[src/rtl/serial_add_ctrl.sv]
// Bit-serial adder controller: one full adder (two half adders + carry flop) stepped LSB-first
// across WIDTH bits. Define SERIAL_ADD_SUB_EN to add the in_sub port and a-b support.
module serial_add_ctrl #(
  parameter int WIDTH = 8
) (
  input  logic             clk,
  input  logic             rst,
  input  logic             in_valid,
  output logic             in_ready,
  input  logic [WIDTH-1:0] a,
  input  logic [WIDTH-1:0] b,
`ifdef SERIAL_ADD_SUB_EN
  input  logic             in_sub,
`endif
  output logic             out_valid,
  input  logic             out_ready,
  output logic [WIDTH-1:0] sum,
  output logic             cout
);

  localparam int CNT_W = $clog2(WIDTH);

  typedef enum logic [1:0] {
    IDLE  = 2'd0,
    SHIFT = 2'd1,
    DONE  = 2'd2
  } state_t;

  state_t             state_q, state_d;
  logic [WIDTH-1:0]   a_q, a_d;
  logic [WIDTH-1:0]   b_q, b_d;
  logic [WIDTH-1:0]   sum_q, sum_d;
  logic               cout_q, cout_d;
  logic               carry_q, carry_d;
  logic [CNT_W-1:0]   cnt_q, cnt_d;
  logic               sub_cur;
  logic               sub_acc;
  logic               last_bit;
  logic               b_bit;
  logic [1:0]         ha0;
  logic [1:0]         ha1;
  logic               s_bit;
  logic               c_nxt;

  // Returns {carry, sum} of a single half adder.
  function automatic logic [1:0] half_add(input logic x, input logic y);
    return {x & y, x ^ y};
  endfunction

`ifdef SERIAL_ADD_SUB_EN
  logic sub_q, sub_d;

  assign sub_cur = sub_q;
  assign sub_acc = in_sub;

  always_ff @(posedge clk) begin
    sub_q <= sub_d;
  end

  always_comb begin
    sub_d = sub_q;
    if (state_q == IDLE && in_valid) begin
      sub_d = in_sub;
    end
  end
`else
  assign sub_cur = 1'b0;
  assign sub_acc = 1'b0;
`endif

  // Shared bit-slice: subtract inverts B on the fly, carry preset supplies the +1.
  assign last_bit = (cnt_q == CNT_W'(WIDTH - 1));
  assign b_bit    = b_q[0] ^ sub_cur;
  assign ha0      = half_add(a_q[0], b_bit);
  assign ha1      = half_add(ha0[0], carry_q);
  assign s_bit    = ha1[0];
  assign c_nxt    = ha0[1] | ha1[1];

  // State register
  always_ff @(posedge clk) begin
    if (rst) begin
      state_q <= IDLE;
    end else begin
      state_q <= state_d;
    end
  end

  // Next-state logic
  always_comb begin
    state_d = state_q;
    case (state_q)
      IDLE:    if (in_valid)  state_d = SHIFT;
      SHIFT:   if (last_bit)  state_d = DONE;
      DONE:    if (out_ready) state_d = IDLE;
      default:                state_d = IDLE;
    endcase
  end

  // Visible result, carry and counter are cleared by reset so no partial result survives.
  always_ff @(posedge clk) begin
    if (rst) begin
      sum_q   <= '0;
      cout_q  <= 1'b0;
      carry_q <= 1'b0;
      cnt_q   <= '0;
    end else begin
      sum_q   <= sum_d;
      cout_q  <= cout_d;
      carry_q <= carry_d;
      cnt_q   <= cnt_d;
    end
  end

  always_ff @(posedge clk) begin
    a_q <= a_d;
    b_q <= b_d;
  end

  always_comb begin
    a_d     = a_q;
    b_d     = b_q;
    sum_d   = sum_q;
    cout_d  = cout_q;
    carry_d = carry_q;
    cnt_d   = cnt_q;
    case (state_q)
      IDLE: begin
        if (in_valid) begin
          a_d     = a;
          b_d     = b;
          cnt_d   = '0;
          carry_d = sub_acc;
        end
      end
      SHIFT: begin
        a_d     = a_q >> 1;
        b_d     = b_q >> 1;
        sum_d   = {s_bit, sum_q[WIDTH-1:1]};
        carry_d = c_nxt;
        if (last_bit) begin
          cout_d = c_nxt;
          cnt_d  = '0;
        end else begin
          cnt_d  = cnt_q + CNT_W'(1);
        end
      end
      default: ;
    endcase
  end

  // Output decode
  always_comb begin
    in_ready  = (state_q == IDLE);
    out_valid = (state_q == DONE);
    sum       = sum_q;
    cout      = cout_q;
  end

endmodule

[config.mk]
export PLATFORM = ihp-sg13g2
export DESIGN_NAME = serial_add_ctrl
export DESIGN_NICKNAME = d
export VERILOG_FILES = /design/src/rtl/serial_add_ctrl.sv
export SDC_FILE = /design/constraint.sdc
export NUM_CORES = 1
export LEC_CHECK = 0
export ABC_AREA = 1
export ABC_CLOCK_PERIOD_IN_PS = 850
export BUFFER_PORTS_ARGS = -buffer_cell sg13g2_buf_2
export CAP_MARGIN = 20
export CELL_PAD_IN_SITES_DETAIL_PLACEMENT = 1
export CELL_PAD_IN_SITES_GLOBAL_PLACEMENT = 1
export CORE_MARGIN = 22
export CORE_UTILIZATION = 39
export CTS_CLUSTER_DIAMETER = 50
export CTS_CLUSTER_SIZE = 8
export DETAILED_ROUTE_END_ITERATION = 16
export PLACE_DENSITY = 0.85
export SYNTH_ARGS = -nofsm -noshare
export SYNTH_HDL_FRONTEND = slang
export SYNTH_SLANG_ARGS = --single-unit
export TNS_END_PERCENT = 5
[constraint.sdc]
create_clock -name clk -period 0.85 [get_ports clk]
set_input_delay 0.17 -clock clk [delete_from_list [all_inputs] [get_ports clk]]
set_output_delay 0.17 -clock clk [all_outputs]
set_load 0.01 [all_outputs]
==> metrics.txt, run 1 <==
status=finished with violations; failing checks=negative setup slack; CP Launch Type=register; gr usage total=0.0482; Min-Delay Path Class=input port to register; initial core utilization=0.395; Die Y-Extent=128 um; post-synth cell types=17; combinational family with the most area after synthesis=compound AO/OA/AOI/OAI gates; Final Core Density=0.515; CTS H-Tree Depth=3; WL Metal2=3.56 mm; first-pass GRT wire length=around 8.4 mm; Post-DRT Antenna Nets=0; WS Path Type=register to register; leading area contributor after synthesis=dfrbpq_1; post-placement setup slack=-0.0556 ns; clk buf depth=2; drt first pass iters=4; detailed-route wire length per cell=21.7 um; CORE AREA=~7000 sq um; io pins=31; share of layout cells above drive strength 1=0.268; yosys warns=1; fmax=approximately 1200 MHz; Hold Fails Final Rpt=0; # fillers=515; Compound-Gate Fraction of Synth Area=0.181; Setup WS post-layout=-0.00948 ns; DRC Markers=0; WP data required=0.94 ns; Critical Path, Cell by Cell=inv_2 -> nor2_2 -> buf_8 -> buf_8 -> nand2_2 -> o21ai_1 -> a21oi_1; Max-slew headroom=0.927; mux cell area share after synthesis=0; DP Wirelength=around 4.3 mm; drt total wl=5.57 mm; top post-synthesis cells by area=dfrbpq_1 55%, o21ai_1 9.2%, a21oi_1 8.9%, nor2_1 5.3%, buf_8 5.1%; Final GP Congestion=0.490; dpl cell area=3310 sq um; clock-pin slew on the worst setup and hold paths=roughly 0.04 ns; synthesized netlist cell count=~170; cts bufs inserted=9; DIE AREA=16400 sq um; Synth top area share=0.550; I/O Buffers=30; WP data arrival=approximately 0.95 ns; Metal3 Wirelength=between 1.5 and 2 mm; Slew @ Worst Pin=between 0.15 and 0.2 ns; Tapcells=0; Netlist Area Pre-Place=between 2000 and 3000 sq um; footprint of the multi-input gates=between 900 and 1000 sq um; max cap viols=0; unrepaired setup endpoints after global routing=true; CTS tree=built; hold buffer count at CTS=0; worst hold-check slack=approximately 0.12 ns; Seq/Total Area, Yosys=0.550; Final min period=roughly 0.86 ns; cell repeated most along the worst path=buf_8; Crit. End Element=register; Clock Skew=around 0.005 ns; post-synthesis simple-gate area fraction=0.167; VDD IR max=about 6000 uV; vias per cell=5.01; fin. max-slew vios=0; total power per unit cell area=~940 nW/um^2; reg2reg setup slack=-0.009 ns; Vias=1287; Num Clock Sinks=31; Power Total=between 3000 and 4000 uW; Synth Register Bits=31; CP max stage delay=0.20 ns; Metal4 Wirelength=25 um; width of the chip=128 um; Max Fanout on Critical Path=7; NumNets Final=between 200 and 300; Syn-to-layout area delta=30.2%; average cell area after synthesis=16.1 sq um; largest net degree at the start of global routing=9; initial antenna violation count=0; xor and xnor area share after synthesis=0; max-fanout violation count=0; design area=between 3000 and 4000 sq um; leakage=~0.20 uW; Crit path buffers/inverters=3; sequential cell area=about 1500 sq um; worst skew pair latency=approximately 0.22 ns; GRT overflow=0; vias in the first global route=roughly 1300; Root Buffer=buf_4; ant diodes=0; final setup fails=5; cell family with most CP delay=buffers and inverters; Final Cycle Share=1.01; Initial DRC Count=32; CP max-delay cell=dfrbpq_2; row count=22
-- cell usage in the layout (no fill, tap or decap) --
| master | instances |
|---|---|
| inv_2 | 1 |
| buf_2 | 35 |
| nor2_2 | 5 |
| a21oi_1 | 26 |
| buf_8 | 8 |
| dfrbpq_2 | 2 |
| a21oi_2 | 1 |
| nor3_1 | 1 |
| inv_1 | 17 |
| nand2_2 | 2 |
| nor2b_2 | 1 |
| nand3_1 | 4 |
| dfrbpq_1 | 29 |
| nand2b_1 | 14 |
| buf_1 | 8 |
| buf_4 | 13 |
| nand2_1 | 12 |
| o21ai_1 | 28 |
| inv_4 | 1 |
| tiehi | 31 |
| nor2_1 | 18 |
-- state kept, by name, indices dropped and copies added, names as in the netlist --
signal and count:
b_q 8, cout 1, a_q 8, carry_q 1
cnt_q 3, sum 8, state_q 2
-- logic make-up after synthesis --
| logic type | count (synthesis) |
|---|---|
| DFF | 31 |
| and+or+nand+nor | 57 |
| buffers and inverters | 27 |
| AOI/OAI and AO/OA | 55 |
| other | 1 |
-- final timing paths --
kind         cells after the start         end       start
max                              7      b_q[6]  state_q[0]
min                              2  state_q[0]         rst
max reg2reg                      7      b_q[6]  state_q[0]
min reg2reg                      2      a_q[2]      a_q[2]
-- report_power, final --
group | total [uW] | switching (uW) | internal (uW)
logic | 445 | 223 | 222
clock network | 726 | 336 | 390
registers | 2200 | 60.1 | 2140
-- per-stage QoR --
| stage | setup TNS [ns] | std cells |
|---|---|---|
| floorplan | 0 | 201 |
| global placement | -0.0579 | 244 |
| detailed placement | -0.719 | 244 |
| CTS | -0.139 | 255 |
| global route | -1.06 | 257 |
| finish | -0.0252 | 257 |
-- cell usage after synthesis --
cell / n
a21oi_1: 27
buf_1: 1
buf_2: 1
buf_4: 1
buf_8: 6
dfrbpq_1: 31
inv_1: 17
inv_4: 1
nand2_1: 14
nand2b_1: 14
nand3_1: 4
nor2_1: 20
nor2_2: 3
nor2b_1: 1
nor3_1: 1
o21ai_1: 28
tiehi: 1
-- metal layers --
metal	vias up	part of all wire	track usage
Metal1	725	-	-
Metal3	10	0.36	0.0642
Metal5	-	0	0
Metal2	552	0.64	0.138
Metal4	0	0.0045	0
-- worst register-to-register path, delay by kind of cell (launching register included) --
family	cells	stage delay [ns]
buffers and inverters	3	0.24
AND/OR/NAND/NOR	2	0.16
flip-flops	1	0.20
AO/OA/AOI/OAI	2	0.15
-- what timing repair did --
action | 4_1_cts | 5_1_grt
setup buffers | 1 | 2
pin swaps | 1 | 5
setup endpoints to repair | 23 | 31
cloned | 0 | 0
resized for setup | 11 | 13
-- layout make-up --
| type | count | share of cell area |
|---|---|---|
| sequential | 31 | 0.424 |
| multi-input combinational | 112 | 0.274 |
| timing repair buffer | 55 | 0.173 |
| tie | 31 | 0.0626 |
| clock buffer | 9 | 0.0363 |
| inverter | 18 | 0.0293 |
| clock inverter | 1 | 0.00151 |
(Power assumes the default switching activity.)
==> run 2: changes to the inputs <==
--- a/config.mk
+++ b/config.mk
@@ -16,7 +16,7 @@
 export CTS_CLUSTER_DIAMETER = 50
 export CTS_CLUSTER_SIZE = 8
 export DETAILED_ROUTE_END_ITERATION = 16
-export PLACE_DENSITY = 0.85
+export PLACE_DENSITY = 0.74
 export SYNTH_ARGS = -nofsm -noshare
 export SYNTH_HDL_FRONTEND = slang
 export SYNTH_SLANG_ARGS = --single-unit
==> run 2 against run 1 <==
Net effect: the flow still finishes with violations (negative setup slack); count of clock-buffer cells in the layout stayed put; final cell count is 1.2% lower; power is 1.1% lower; global-route usage is 0.23 points lower; first-iteration DRC count is 88% higher; sequential power hardly changed; highest routed layer unchanged.
==> metrics.txt, run 2 (synthesis gave the netlist of run 1 again) <==
Clock Skew=~0.0038 ns; status=finished with violations; fin. max-slew vios=0; footprint of the multi-input gates=974 sq um; Final min period=between 0.8 and 0.9 ns; Root Buffer=buf_4; Syn-to-layout area delta=27.9%; Vias=1245; Critical Path, Cell by Cell=inv_2 -> nor2_2 -> buf_8 -> nand3_1 -> buf_1 -> nor2_2 -> nor2_1; Tapcells=0; switch share=0.179; max cap viols=0; DRC Markers=0; critical path launch point=state_q[0]; row count=22; WP data required=approximately 0.96 ns; Reg-to-Reg Start=state_q[0]; gr usage total=0.0459; Metal3 usage=0.0691; DIE AREA=16400 sq um; cell repeated most along the worst path=nor2_2; clk buf depth=2; vias per cell=4.90; CTS H-Tree Depth=3; failing checks=negative setup slack; detailed-route wire length per cell=between 15 and 20 um; Final GP Congestion=between 0.4 and 0.5; clock share of power=0.219; commonest non-fill, non-tap cell in the layout=buf_2; Power Total=about 3300 uW; WS Path Type=register to register; first-pass GRT wire length=approximately 8 mm; total power per unit cell area=approximately 940 nW/um^2; Comb pwr share=0.123; Psw=598 uW; width of the chip=128 um; max-fanout violation count=0; vias in the first global route=1405; drt total wl=4.95 mm; # fillers=~510; initial antenna violation count=0; NumNets Final=about 280; CP max-delay cell=dfrbpq_2; CORE AREA=between 6000 and 7000 sq um; Slew @ Worst Pin=~0.18 ns; Min-Delay Path Class=input port to register; Max Fanout on Critical Path=6; Hold Fails Final Rpt=0; Final Non-Filler Cells=roughly 250; dpl cell area=~3300 sq um; worst skew pair latency=~0.22 ns; leakage=about 0.21 uW; WP data arrival=around 0.96 ns; cell count after placement=242; design area=roughly 3500 sq um; Crit. End Element=register; GR peak layer=Metal2; Num Clock Sinks=31; Setup WS post-layout=-0.000370 ns; DP Wirelength=a little under 4 mm; initial core utilization=0.395; Post-DRT Antenna Nets=0; fmax=between 1000 and 1500 MHz; CP max stage delay=0.20 ns; final setup fails=1; worst hold start=rst; sequential cell area=about 1500 sq um; VDD IR max=6890 uV; cts bufs inserted=9; Initial DRC Count=60; Internal=2730 uW; GRT overflow=0; I/O Buffers=30; CP Launch Type=register; sequential power share=0.658; Max-slew headroom=0.927; ant diodes=0; unrepaired setup endpoints after global routing=true; io pins=31; Die Y-Extent=roughly 130 um; largest net degree at the start of global routing=9; most frequent cells in the layout=34 x buf_2, 31 x tiehi, 29 x dfrbpq_1; CTS tree=built; share of layout cells above drive strength 1=0.256; grt Metal2 use=0.121; clock-pin slew on the worst setup and hold paths=~0.040 ns; drt first pass iters=3; Metal4 Use GR=0; Final Cycle Share=1.00
[run 2: changes by cell type in the layout (fill, tap and decap cells not counted), sizes merged]
cell  before  now
buf       64   61
[run 2: metrics by stage]
stage | TNS [ns] | setup WS (ns) | utilization | hold WS (ns)
5_1_grt | -0.373 | -0.0482 | 0.505 | 0.0935
3_3_place_gp | 0 | 0.0200 | 0.476 | 0.288
3_5_place_dp | 0 | 0.00292 | 0.476 | 0.292
4_1_cts | -0.0151 | -0.0124 | 0.499 | 0.0969
6_report | -0.000370 | -0.000370 | 0.505 | 0.0995
2_1_floorplan | 0 | 0.0655 | - | 0.223
[run 2: worst paths after layout]
path                end  slack (ns)  cells after the start
max                cout     -0.0004                      7
min          state_q[1]         0.1                      2
max reg2reg        cout     -0.0004                      7
min reg2reg    cnt_q[2]        0.30                      2
[run 2: power groups by stage]
stage	Sequential, uW	Combinational [uW]	Clock, uW
after floorplan	2200	268	0
after global placement	2210	383	0
after detailed placement	2210	391	0
after CTS	2200	401	755
after global routing	2210	465	813
final	2190	409	728
[run 2: final cells by class]
cell class | instances | share of cell area
timing repair buffer | 52 | 0.160
sequential | 31 | 0.431
tie | 31 | 0.0637
clock buffer | 9 | 0.0370
clock inverter | 1 | 0.00154
multi-input combinational | 112 | 0.276
inverter | 18 | 0.0303
[run 2: per-layer routing]
metal   wire [um]  vias up
Metal3       2080        4
Metal5          0        -
Metal1          -      716
Metal4          7        0
Metal2       2870      525
[run 2: what timing repair did]
action,CTS,global route
cloned,0,0
setup buffers,1,1
pin swaps,1,3
resized for setup,7,9
setup endpoints to repair,12,25
hold endpoints to repair,0,0
hold buffers,0,0
[run 2: critical path, delay by kind of cell (launching register included)]
kind                   cells  cell delay (ns)
buffers and inverters      3             0.24
flip-flops                 1             0.20
AND/OR/NAND/NOR            4             0.29
==> run 3: changes to the inputs <==
--- a/config.mk
+++ b/config.mk
@@ -16,6 +16,7 @@
 export CTS_CLUSTER_DIAMETER = 50
 export CTS_CLUSTER_SIZE = 8
 export DETAILED_ROUTE_END_ITERATION = 16
+export MAX_ROUTING_LAYER = Metal4
 export PLACE_DENSITY = 0.74
 export SYNTH_ARGS = -nofsm -noshare
 export SYNTH_HDL_FRONTEND = slang
==> run 3 against run 2 <==
Net effect: fmax shrank 0.30%; clock skew about the same; worst setup slack lost 0.0026 ns; design area did not move; global-route usage grew 1.8 points; combinational power barely moved; final cell count unchanged; the flow still finishes with violations (negative setup slack); die area stayed put; sequential share of layout area did not move; critical endpoint unchanged; clock power is essentially flat.
==> metrics.txt, run 3 (synthesis gave the netlist of run 1 again) <==
width of the chip=128 um; DP Wirelength=around 4 mm; Clock Skew=~0.0038 ns; CTS tree=built; Final min period=between 0.8 and 0.9 ns; Num Clock Sinks=31; clk buf depth=2; Min-Delay Path Class=input port to register; cts bufs inserted=9; ant diodes=0; drt total wl=4.96 mm; Hold Fails Final Rpt=0; CP Launch Type=register; GRT overflow=0; commonest non-fill, non-tap cell in the layout=buf_2; initial core utilization=0.395; Final Cycle Share=1.00; Die Y-Extent=roughly 130 um; status=finished with violations; Syn-to-layout area delta=27.9%; leakage=approximately 0.21 uW; failing checks=negative setup slack; drt first pass iters=4; io pins=31; vias in the first global route=roughly 1400; max cap viols=0; NumNets Final=approximately 280; WP data required=between 0.9 and 1 ns; reg2reg setup slack=-0.003 ns; first-pass GRT wire length=8.04 mm; Tapcells=0; WS Path Type=register to register; worst hold-check slack=0.104 ns; DRC Markers=0; detailed-route wire length per cell=19.5 um; fmax=between 1000 and 1500 MHz; CORE AREA=about 7000 sq um; Post-DRT Antenna Nets=0; row count=22; Vias=between 1000 and 1500; Max Fanout on Critical Path=6; most frequent cells in the layout=34 x buf_2, 31 x tiehi, 29 x dfrbpq_1; largest net degree at the start of global routing=9; CP max stage delay=~0.20 ns; CTS H-Tree Depth=3; DIE AREA=between 15000 and 20000 sq um; Root Buffer=buf_4; WP data arrival=about 0.96 ns; Initial DRC Count=46; clock-pin slew on the worst setup and hold paths=0.04 ns; unrepaired setup endpoints after global routing=true; Power Total=~3300 uW; worst skew pair latency=0.22 ns; initial antenna violation count=0; vias per cell=a little under 5; Slew @ Worst Pin=around 0.18 ns; final setup fails=1; CP max-delay cell=dfrbpq_2; gr usage total=0.0643; Final GP Congestion=0.606; Max-slew headroom=0.927; Setup WS post-layout=-0.00296 ns; fin. max-slew vios=0; Critical Path, Cell by Cell=inv_2 -> nor2_2 -> buf_8 -> nand3_1 -> buf_1 -> nor2_2 -> nor2_1; Crit. End Element=register; VDD IR max=a little under 7000 uV; I/O Buffers=30; max-fanout violation count=0; cell repeated most along the worst path=nor2_2; share of layout cells above drive strength 1=0.256; total power per unit cell area=944 nW/um^2
[run 3: repair_timing]
item | 4_1_cts | 5_1_grt
pin swaps | 1 | 3
setup endpoints to repair | 12 | 25
hold buffers | 0 | 0
resized for setup | 7 | 9
setup buffers | 1 | 1
[run 3: power by group]
group          switching (uW)  internal, uW
Sequential               56.7          2140
Combinational             203           207
Clock                     340           389
Total                     600          2730
[run 3: layout make-up]
type                       instances  area, sq um
clock buffer                       9          131
multi-input combinational        112          974
sequential                        31         1520
timing repair buffer              52          566
clock inverter                     1         5.44
fill                             508         3450
tie                               31          225
inverter                          18          107
[run 3: worst paths after layout]
kind | endpoint | from | cells past startpoint
max | cout | state_q[0] | 7
min | state_q[1] | rst | 2
max reg2reg | cout | state_q[0] | 7
min reg2reg | cnt_q[2] | cnt_q[2] | 2
[run 3: metrics by stage]
step	worst slack (ns)	TNS (ns)	cell area [sq um]	utilization	instances
global placement	0.0200	0	3320	0.476	242
finish	-0.00296	-0.00296	3530	0.505	254
detailed placement	0.00292	0	3320	0.476	242
global route	-0.0478	-0.369	3530	0.505	254
CTS	-0.0124	-0.0151	3480	0.499	253
floorplan	0.0655	0	2980	-	201
[run 3: worst max-delay path, delay by kind of cell (launching register included)]
family / cells / cell delay (ns)
DFF: 1 / 0.20
buffers and inverters: 3 / 0.25
and+or+nand+nor: 4 / 0.29
[run 3: per-layer routing]
metal / vias to the layer above / global-route usage / part of all wire / wire length (um)
Metal5: - / - / 0 / 0
Metal4: 0 / 0 / 0.0012 / 6
Metal3: 2 / 0.0675 / 0.41 / 2050
Metal2: 530 / 0.124 / 0.59 / 2910
Metal1: 716 / - / - / -
